### src/rtl/timer_pkg.sv
// Shared constants, write-select encodings and the byte-merge helper for the
// Timer IP count/compare block.
package timer_pkg;

  localparam int CNT_W  = 64;
  localparam int HALF_W = 32;

  typedef enum logic [1:0] {
    SEL_CNT_LO = 2'd0,
    SEL_CNT_HI = 2'd1,
    SEL_CMP_LO = 2'd2,
    SEL_CMP_HI = 2'd3
  } wr_sel_e;

  localparam logic [CNT_W-1:0] CNT_RST = 64'h0000_0000_0000_0000;
  localparam logic [CNT_W-1:0] CMP_RST = 64'hFFFF_FFFF_FFFF_FFFF;

  function automatic logic [HALF_W-1:0] merge_bytes(input logic [HALF_W-1:0] old_v,
                                                    input logic [HALF_W-1:0] new_v,
                                                    input logic [3:0]        strb);
    logic [HALF_W-1:0] res;
    res = old_v;
    for (int b = 0; b < 4; b++) begin
      if (strb[b]) res[8*b +: 8] = new_v[8*b +: 8];
      else         res[8*b +: 8] = old_v[8*b +: 8];
    end
    return res;
  endfunction

endpackage

### src/rtl/timer_reg64.sv
// 64-bit register with byte-strobed half writes, synchronous clear and increment.
// Priority: half write, then clear, then increment.
module timer_reg64
  import timer_pkg::*;
#(
  parameter logic [CNT_W-1:0] RST_VAL = 64'h0000_0000_0000_0000
) (
  input  logic              clk,
  input  logic              rst,
  input  logic              wr_lo,
  input  logic              wr_hi,
  input  logic [HALF_W-1:0] wr_data,
  input  logic [3:0]        wr_strb,
  input  logic              clr,
  input  logic              inc,
  output logic [CNT_W-1:0]  q
);

  logic [CNT_W-1:0] q_r;
  logic [CNT_W-1:0] q_nxt_s;

  // next-value selection; a half write suppresses clear and increment for the whole word
  always_comb begin
    q_nxt_s = q_r;
    if (wr_lo) begin
      q_nxt_s[HALF_W-1:0] = merge_bytes(q_r[HALF_W-1:0], wr_data, wr_strb);
    end else if (wr_hi) begin
      q_nxt_s[CNT_W-1:HALF_W] = merge_bytes(q_r[CNT_W-1:HALF_W], wr_data, wr_strb);
    end else if (clr) begin
      q_nxt_s = CNT_RST;
    end else if (inc) begin
      q_nxt_s = q_r + 64'd1;
    end else begin
      q_nxt_s = q_r;
    end
  end

  // value register
  always_ff @(posedge clk or posedge rst) begin
    if (rst) q_r <= RST_VAL;
    else     q_r <= q_nxt_s;
  end

  assign q = q_r;

endmodule

### src/rtl/timer_counter.sv
// Free-running 64-bit timer count with compare match and sticky interrupt.
// Counts on the divider strobe, freezes under debug halt, clears when disabled.
module timer_counter
  import timer_pkg::*;
(
  input  logic              clk,
  input  logic              rst,
  input  logic              timer_en,
  input  logic              cnt_en,
  input  logic              halt_ack,
  input  logic              wr_en,
  input  logic [1:0]        wr_sel,
  input  logic [31:0]       wr_data,
  input  logic [3:0]        wr_strb,
  input  logic              int_en,
  input  logic              int_clr,
  output logic [CNT_W-1:0]  cnt,
  output logic [CNT_W-1:0]  cmp,
  output logic              int_st,
  output logic              tim_int
);

  logic timer_en_r;
  logic int_st_r;
  logic int_st_nxt_s;
  logic wr_act_s;
  logic fall_s;
  logic inc_s;
  logic match_s;
  logic cnt_wr_lo_s;
  logic cnt_wr_hi_s;
  logic cmp_wr_lo_s;
  logic cmp_wr_hi_s;

  // an all-zero strobe is treated as no write at all
  assign wr_act_s = wr_en & (wr_strb != 4'b0000);
  assign fall_s   = timer_en_r & ~timer_en;
  assign inc_s    = timer_en & cnt_en & ~halt_ack;
  assign match_s  = (cnt == cmp);

  // write target decode
  always_comb begin
    cnt_wr_lo_s = 1'b0;
    cnt_wr_hi_s = 1'b0;
    cmp_wr_lo_s = 1'b0;
    cmp_wr_hi_s = 1'b0;
    if (wr_act_s) begin
      case (wr_sel_e'(wr_sel))
        SEL_CNT_LO: cnt_wr_lo_s = 1'b1;
        SEL_CNT_HI: cnt_wr_hi_s = 1'b1;
        SEL_CMP_LO: cmp_wr_lo_s = 1'b1;
        SEL_CMP_HI: cmp_wr_hi_s = 1'b1;
        default:    cnt_wr_lo_s = 1'b0;
      endcase
    end else begin
      cnt_wr_lo_s = 1'b0;
    end
  end

  timer_reg64 #(.RST_VAL(CNT_RST)) u_cnt (
    .clk     (clk),
    .rst     (rst),
    .wr_lo   (cnt_wr_lo_s),
    .wr_hi   (cnt_wr_hi_s),
    .wr_data (wr_data),
    .wr_strb (wr_strb),
    .clr     (fall_s),
    .inc     (inc_s),
    .q       (cnt)
  );

  timer_reg64 #(.RST_VAL(CMP_RST)) u_cmp (
    .clk     (clk),
    .rst     (rst),
    .wr_lo   (cmp_wr_lo_s),
    .wr_hi   (cmp_wr_hi_s),
    .wr_data (wr_data),
    .wr_strb (wr_strb),
    .clr     (1'b0),
    .inc     (1'b0),
    .q       (cmp)
  );

  // sticky status: a match outranks a simultaneous clear
  always_comb begin
    if (match_s)      int_st_nxt_s = 1'b1;
    else if (int_clr) int_st_nxt_s = 1'b0;
    else              int_st_nxt_s = int_st_r;
  end

  // enable history and interrupt status registers
  always_ff @(posedge clk or posedge rst) begin
    if (rst) begin
      timer_en_r <= 1'b0;
      int_st_r   <= 1'b0;
    end else begin
      timer_en_r <= timer_en;
      int_st_r   <= int_st_nxt_s;
    end
  end

  assign int_st  = int_st_r;
  assign tim_int = int_st_r & int_en;

endmodule

### config.mk
export PLATFORM = asap7
export DESIGN_NAME = timer_counter
export DESIGN_NICKNAME = d
export VERILOG_FILES = /design/src/rtl/timer_pkg.sv /design/src/rtl/timer_reg64.sv /design/src/rtl/timer_counter.sv
export SDC_FILE = /design/constraint.sdc
export NUM_CORES = 1
export LEC_CHECK = 0
export BUFFER_PORTS_ARGS = -buffer_cell BUFx2_ASAP7_75t_R
export CAP_MARGIN = 20
export CORE_MARGIN = 1.2
export CORE_UTILIZATION = 62
export CORNER = TC
export CTS_CLUSTER_DIAMETER = 8
export CTS_CLUSTER_SIZE = 12
export DETAILED_ROUTE_END_ITERATION = 16
export GPL_ROUTABILITY_DRIVEN = 0
export PLACE_DENSITY_LB_ADDON = 0.2
export SETUP_SLACK_MARGIN = 15.0
export SLEW_MARGIN = 0
export SYNTH_ARGS = -nofsm -noshare
export SYNTH_HDL_FRONTEND = slang
export SYNTH_SLANG_ARGS = --single-unit
### constraint.sdc
# times in ps, capacitances in fF
create_clock -name clk -period 933 [get_ports clk]
set_input_delay 0 -clock clk [delete_from_list [all_inputs] [get_ports clk]]
set_output_delay 0 -clock clk [all_outputs]
set_load 2 [all_outputs]
; Yosys cells after proc, flatten, opt, wreduce, memory -nomap -nowiden
; Cells that the tools add are included.
[word_totals]
ff_bits = 130
in_bits = 46
output_inout_bits = 130
wordCells = 81
[op_classes]
n_addsub = 1
n_eq_ne = 13
n_mux = 19
bitwise = 9
reduce_logical = 21
[ops]
columns = op, count
row1 = 2-to-1 mux 64 bit, 2
row2 = 2-to-1 mux 32 bit, 3
row3 = adder 64 x 1 -> 64 bit (second input constant), 1
row4 = equality test 64 bit, 1
row5 = AND reduction 3 bit, 12
row6 = 2-to-1 mux 8 bit, 4
row7 = != test 2 bit (second input constant), 9
row8 = 2-to-1 mux 1 bit, 10
row9 = AND reduction 2 bit, 4
row10 = nonzero test 3 bit, 2
row11 = AND 1 bit, 5
row12 = equality test 2 bit (second input constant), 2
row13 = inverter 1 bit, 4
row14 = nonzero test 4 bit, 1
row15 = equality test 2 x 1 -> 1 bit (second input constant), 1
row16 = logical NOT 2 bit, 1
row17 = nonzero test 2 bit, 1

; Depth between registers and ports, before layout
; Gate-level depths: netlist (run 1).
[logic_depth]
depth_word = 6
ltp_mapped = 9
ltp_nobuf = 6

; Hierarchy
; Synthesis (run 1) repeated with hierarchy kept, for this count alone.
[unflattened]
cells_unflattened = 1210
area_unflattened_um2 = 153.134
[by_module_without_submodules]
columns = module, instances, cells_each, area_per_inst_um2, seq_area_each_um2
row1 = timer_reg64, 2, 555, 69.459, 24.261
row2 = timer_counter, 1, 100, 14.216, 0.758

; Worst setup path before layout (run 1)
; OpenSTA, ideal clock, no wires.
[synth_path]
path_type = reg2reg
startpoint = register u_cnt.q_r[1], in the netlist u_cnt.q[1]
endpoint = register u_cnt.q_r[41], in the netlist u_cnt.q[41]
setup_ps = 8.5
arrival_ps = 359.6
t_required_ps = 924.5
path_slack_ps = 564.9
path_stages_with_launch = 9
n_path_buf = 2
synth_period_minus_slack_ps = 368.1
cell_sequence = DFFASRHQNx1 OR4x1 BUFx6f OR5x1 BUFx3 OR5x1 OR4x1 AO21x1 AO22x2
[synth_between]
elab_chain_cells = 4
[synth_lines]
columns = item, line_no
row1 = "start, declared", timer_reg64.sv:19  ; logic [CNT_W-1:0] q_r;
row2 = "start signal, assigned", timer_reg64.sv:41  ; else q_r <= q_nxt_s;
row3 = adder 64 x 1 -> 64 bit, timer_reg64.sv:32  ; q_nxt_s = q_r + 64'd1;
row4 = 2-to-1 mux 64 bit, timer_reg64.sv:31  ; end else if (inc) begin
row5 = 2-to-1 mux 64 bit, timer_reg64.sv:29  ; end else if (clr) begin
row6 = 2-to-1 mux 32 bit, timer_reg64.sv:27  ; end else if (wr_hi) begin
; No other way between the ends. The select of a mux whose other input is x is not followed.
; A chain may end at the register's enable or synchronous reset.

; Worst setup path after layout (run 1)
[layout_path]
startpoint = register u_cnt.q_r[0], in the netlist u_cnt.q[0]
endpoint = register u_cnt.q_r[49], in the netlist u_cnt.q[49]
; Same word-level chain as after synthesis.

==> run_results.csv, run 1 <==
group,metric,value,unit
run_status,status,"finished clean",
layout,flow.area_growth_from_synthesis,29.70,%
timing,finalCriticalPeriod,440.9,ps
layout,seqCellArea,49.28,µm²
drt,vias,12190,
floorplanning,die_y,16.52,µm
grt,grt_max_degree,84,
grt,grt_overflow_total,0,
place,port_buffers,175,
setup_path,worst_setup_path_end_kind,"flip-flop",
logic_synthesis,ys_ff_latch,130,
logic_synthesis,synthesis.area,123.6,µm²
pwr,p_leak,112.7,nW
setup_path,arrival,518,ps
timing,setup_tns,0,ps
setup_path,reg2reg_from,"u_cnt.q[0]",
logic_synthesis,ys_seq_area_frac,0.3989,
layout,multi_input_area,62.85,µm²
logic_synthesis,synth.most_common_cell,"INVx1",
pwr,power_density,3991,nW/µm²
timing,slew_headroom,0.2127,
setup_path,crit_type,"reg2reg",
layout,nets,1434,
job,maxCapViolations,0,
timing,clock.fmax,2268,MHz
layout,fin_area,160.2,µm²
grt,grt_usage,0.1786,
logic_synthesis,async_flop_share,1.000,
floorplanning,start_util,0.6391,
setup_path,critical_path.max_fanout,12,
clocking,root_buffer,"BUFx4",
grt,grt_pass1_wl,5.970,mm
floorplanning,ios,176,
timing,setup_viol_count_final,0,
drt,drtAntennaViolNets,0,
drt,wl_per_cell,2.717,µm
layout,drive_gt1_frac,0.4109,
drt,wl_m2,1.063,mm
timing,min_period_over_period,0.4726,
pwr,swShare,0.3496,
floorplanning,fp.dieW,16.52,µm
setup_path,worst_setup_path_start_kind,"flip-flop",
logic_synthesis,synth_common_cells,"INVx1, DFFASRHQNx1, AO21x1, OA21x2, XOR2x2",
layout,fill_cells,855,
pwr,internal_power,0.4158,mW
place,dpl_cell_area,140.8,µm²
timing,tightest_slew,251.9,ps
clocking,cts_tree,"built",
pwr,p_switching,0.2236,mW
drt,drt_drc_violations_left,0,
drt,viasPerCell,8.133,
timing,drv_slew,0,
clocking,clk_latency,86,ps
drt,finalWirelength,4.073,mm
pwr,p_seq_frac,0.343,
timing,rsz0062_at_grt,"false",
pwr,pwr-share-comb,0.396,
timing,hold_viol,0,
setup_path,reg2reg_to,"u_cnt.q[49]",
grt,grt_pass1_vias,10770,
logic_synthesis,syn_avg_cell_area,0.1343,µm²
floorplanning,core,193.3,µm²
place,placed_cells,1271,
timing,skew,5.548,ps
floorplanning,row_count,51,
setup_path,startpoint,"u_cnt.q[0]",
drt,m3_length,2.007,mm
clocking,clk_path_buf_depth,2,
logic_synthesis,synthDominantCellAreaShare,0.3989,
logic_synthesis,synth_top_cells_by_area,"DFFASRHQNx1, AO21x1, XOR2x2",
clocking,h-tree-depth,4,
hold_path,hold_class,"in2reg",
clocking,clock_sinks,130,
logic_synthesis,yosysWarnings,1,
pwr,clockPowerShare,0.261,
setup_path,endpoint,"u_cnt.q[49]",
setup_path,r2r_setup_slack,492,ps
floorplanning,die-area,272.8,µm²
layout,fin_cells,1499,
pwr,ir_drop,1555,µV
drt,drtIter0Drc,432,
logic_synthesis,netlist-cell-type-count,32,
logic_synthesis,syn_inst,920,
setup_path,cp.required,1010,ps
clocking,cts_buffers,17,
place,hpwl,2.662,mm
drt,firstDrtPassIters,6,
logic_synthesis,ys.flop_type,"DFFASRHQNx1",
clocking,cts_resized,0,
timing,holdWs,3.278,ps
clocking,path_clk_slew,15,ps
drt,wl_m4,788,µm
setup_path,rr_worst_depth,6,
layout,antenna_cells,0,
logic_synthesis,synth_area_leader_cell,"DFFASRHQNx1",
==> stage by stage <==
stage	total power, mW	setup slack (ps)	util
6_report	0.6395	492.1	0.8289
2_1_floorplan	0.3771	329.5	-
4_1_cts	0.6304	503.0	0.8289
3_5_place_dp	0.4397	503.4	0.7282
5_1_grt	0.6533	489.3	0.8289
3_3_place_gp	0.4379	504.7	0.7282
==> sequential cells by signal, summed over array words and instances (netlist names) <==
| name | flops |
|---|---|
| u_cnt.q | 64 |
| u_cmp.q | 64 |
| timer_en_r | 1 |
| int_st | 1 |
==> cells in the final DEF, fill, tap and decap left out, drive strengths merged, types with 36 or more instances in the layout <==
| cell type | instances |
|---|---|
| BUF | 406 |
| OR3 | 36 |
| INV | 154 |
| XOR2 | 58 |
| AO32 | 49 |
| DFFASRHQN | 130 |
| OA21 | 86 |
| AO22 | 50 |
| AO21 | 123 |
| OR4 | 41 |
| TIEHI | 130 |
==> power groups by stage <==
stage               combinational [mW]  sequential [mW]  clock (mW)
CTS                              0.248            0.217       0.166
global placement                 0.219            0.219           0
floorplan                        0.169            0.208           0
global route                     0.262            0.220       0.171
detailed placement               0.220            0.220           0
finish                           0.253            0.219       0.167
==> per-layer routing <==
layer	share of wire	track usage
M7	0	0
M6	0.0025	0
M5	0.050	0.05221
M4	0.19	0.06173
M3	0.49	0.3689
M2	0.26	0.3906
==> timing repair <==
item / 4_1_cts / 5_1_grt
hold buffers: 200 / 0
hold endpoints to repair: 177 / 0
setup buffers: 0 / 0
==> layout make-up <==
class,instances,area share
Tie cell,130,0.03548
Timing Repair Buffer,381,0.1742
Multi-Input combinational cell,577,0.3922
Tap cell,102,0.01856
Clock buffer,25,0.02902
Clock inverter,3,0.001456
Sequential cell,130,0.3075
Inverter,151,0.04149
==> logic make-up after synthesis <==
logic type,after synthesis,share of synthesized area
buf+inv,212,0.09205
simple gates,172,0.1363
xor+xnor,58,0.07529
compound gates,347,0.2971
flops,130,0.3989
other cells,1,0.0003540
==> critical path, stage by stage, from the launching register on <==
cell         delay [ps]
DFFASRHQNx1          84
OR4x1                72
OR3x1                77
OR3x1                78
OR5x1                64
AO21x1               24
AO22x1               26
==> worst min path at each step <==
stage,start,to,cells after the start,slack (ps)
4_1_cts,int_clr,int_st,7,1
6_report,int_clr,int_st,7,3
5_1_grt,int_clr,int_st,7,2
3_5_place_dp,timer_en,timer_en_r,1,9
2_1_floorplan,timer_en,timer_en_r,0,-10
3_3_place_gp,timer_en,timer_en_r,1,9
No activity file was read; power rests on OpenSTA's default activity.
==> run 2: changes to the inputs <==
--- a/config.mk
+++ b/config.mk
@@ -8,7 +8,7 @@
 export BUFFER_PORTS_ARGS = -buffer_cell BUFx2_ASAP7_75t_R
 export CAP_MARGIN = 20
 export CORE_MARGIN = 1.2
-export CORE_UTILIZATION = 62
+export CORE_UTILIZATION = 57
 export CORNER = TC
 export CTS_CLUSTER_DIAMETER = 8
 export CTS_CLUSTER_SIZE = 12
==> constraint.sdc (replaced) <==
# times in ps, capacitances in fF
create_clock -name clk -period 420 [get_ports clk]
set_input_delay 0 -clock clk [delete_from_list [all_inputs] [get_ports clk]]
set_output_delay 0 -clock clk [all_outputs]
set_load 2 [all_outputs]
==> run 2 against run 1 <==
Against the previous run:
- final cell count grew 1.9%
- critical path depth is the same
- non-clock buffer count grew 21
- via count shrank 1.3%
- wire length shrank 1.7%
- combinational power grew 130%
- register-to-register slack lost 470 ps
- power grew 130%
- cell area grew 1.8%
==> run_results.csv, run 2 (synthesis results as in run 1) <==
group,metric,value,unit
drt,firstDrtPassIters,4,
grt,grt_usage,0.1599,
layout,fill_cells,1028,
layout,flow.area_growth_from_synthesis,31.98,%
drt,drtAntennaViolNets,0,
pwr,p_leak,117.6,nW
timing,finalCriticalPeriod,398.2,ps
pwr,pwr-share-comb,0.403,
timing,min_period_over_period,0.9480,
setup_path,reg2reg_to,"u_cnt.q[41]",
timing,rsz0062_at_grt,"false",
hold_path,worstHoldStart,"wr_strb[3]",
floorplanning,ios,176,
pwr,internal_power,0.9561,mW
grt,grt_max_degree,62,
layout,mostFrequentLayoutCell,"BUFx2",
layout,utilization,0.7787,
timing,setup_viol_count_final,0,
pwr,swShare,0.3453,
floorplanning,die-area,293.2,µm²
setup_path,crit_type,"reg2reg",
place,dp_worst_setup_slack,35.82,ps
floorplanning,fp.dieW,17.12,µm
timing,slew_headroom,0.4479,
setup_path,r2r_setup_slack,22,ps
drt,vias,12030,
floorplanning,row_count,53,
clocking,clk_path_buf_depth,2,
pwr,p_seq_frac,0.319,
floorplanning,start_util,0.5900,
timing,fin_ws,21.84,ps
setup_path,worst_setup_path_start_kind,"flip-flop",
drt,finalWirelength,4.004,mm
drt,drtIter0Drc,399,
layout,nets,1455,
drt,viasPerCell,7.879,
run_status,status,"finished clean",
layout,drive_gt1_frac,0.4208,
setup_path,arrival,474,ps
timing,skew,7.186,ps
drt,wl_per_cell,2.622,µm
timing,hold_viol,0,
setup_path,cp_slowest_cell,"OR5x1",
pwr,p_switching,0.5044,mW
place,port_buffers,175,
clocking,cts_tree,"built",
floorplanning,core,209.4,µm²
clocking,path_clk_slew,16,ps
clocking,root_buffer,"BUFx4",
timing,clock.fmax,2512,MHz
timing,setup_tns,0,ps
timing,tightest_slew,176.7,ps
clocking,h-tree-depth,4,
hold_path,hold_class,"in2reg",
setup_path,critical_path.max_fanout,9,
job,maxCapViolations,0,
layout,antenna_cells,0,
timing,drv_slew,0,
clocking,cts_setup_buffers,0,
hold_path,min_to,"u_cmp.q[29]",
hold_path,min_path_cells,4,
clocking,clk_latency,86,ps
place,hpwl,2.785,mm
clocking,clock_sinks,130,
clocking,cts_buffers,17,
layout,mostFrequentLayoutCells,"BUFx2, INVx1, DFFASRHQNx1, TIEHIx1, AO21x1",
setup_path,rr_worst_depth,6,
grt,grt_overflow_total,0,
clocking,cts_resized,0,
pwr,ir_drop,3310,µV
setup_path,reg2reg_from,"u_cnt.q[2]",
pwr,clockPowerShare,0.278,
grt,grt_pass1_vias,10800,
setup_path,crit_chain,"OR4x1 -> OR5x1 -> OR5x1 -> OR4x1 -> AO21x1 -> AO22x2",
setup_path,cp.required,496,ps
grt,grt_pass1_wl,5.974,mm
pwr,power_density,8957,nW/µm²
setup_path,critPathMaxStageDelay,80,ps
drt,drt_drc_violations_left,0,
floorplanning,die_y,17.12,µm
setup_path,worst_setup_path_end_kind,"flip-flop",
==> run 2: cell types whose count changed in the layout (fill, tap and decap cells not counted) <==
cell | before | now
BUFx8 | 3 | 1
BUFx3 | 5 | 35
INVx3 | 2 | 0
INVx4 | 2 | 4
BUFx10 | 19 | 24
INVx5 | 0 | 1
BUFx2 | 377 | 367
==> run 2: layer usage <==
layer	wire, µm	share of wire	GRT usage
M2	1117	0.28	0.3536
M3	1960	0.49	0.3284
M4	774	0.19	0.05908
M5	144	0.036	0.04077
M6	7	0.0017	0
M7	0	0	0
==> run 2: area by class of cell <==
type                    instances  area, µm²  share of cell area
multi-input cells             577      62.85              0.3855
flip-flops and latches        130      49.28              0.3022
clock inverters                 4     0.3645            0.002235
clock buffers                  27      5.118             0.03138
inverters                     151      6.648             0.04077
tie cells                     130      5.686             0.03487
repair buffers                402      30.02              0.1841
well taps                     106      3.091             0.01896
==> run 2: what timing repair did <==
action	in CTS	in global routing
hold buffers	189	1
endpoints found under the hold margin	177	1
endpoints found under the setup margin	0	0
==> run 2: per-stage QoR <==
step	total power [mW]	cell area [µm²]	hold slack [ps]	instances
after CTS	1.446	163.0	0.2551	1526
after detailed placement	0.9951	143.7	11.70	1306
after floorplan	0.8365	129.2	-10.38	1049
after global placement	0.9909	143.7	11.57	1306
after global routing	1.494	163.1	0.6791	1527
final	1.461	163.1	3.079	1527
==> run 2: worst max-delay path, delay by kind of cell (launching register included) <==
| kind | cells | cell delay [ps] |
|---|---|---|
| and+or+nand+nor | 4 | 263 |
| DFF | 1 | 75 |
| AOI/OAI and AO/OA | 2 | 47 |
==> run 2: how the worst max path moves through the flow <==
stage	from	slack (ps)	to
5_1_grt	u_cnt.q[2]	17	u_cnt.q[41]
4_1_cts	u_cnt.q[2]	29	u_cnt.q[41]
3_3_place_gp	u_cnt.q[2]	41	u_cnt.q[41]
3_5_place_dp	u_cnt.q[2]	36	u_cnt.q[41]
2_1_floorplan	u_cnt.q[1]	52	u_cnt.q[41]
6_report	u_cnt.q[2]	22	u_cnt.q[41]
==> run 2: power by group through the flow <==
stage          logic (mW)  registers [mW]  clock network (mW)
2_1_floorplan       0.375           0.462                   0
4_1_cts             0.579           0.464               0.403
3_5_place_dp        0.525           0.470                   0
3_3_place_gp        0.523           0.468                   0
6_report            0.588           0.466               0.406
5_1_grt             0.609           0.470               0.414
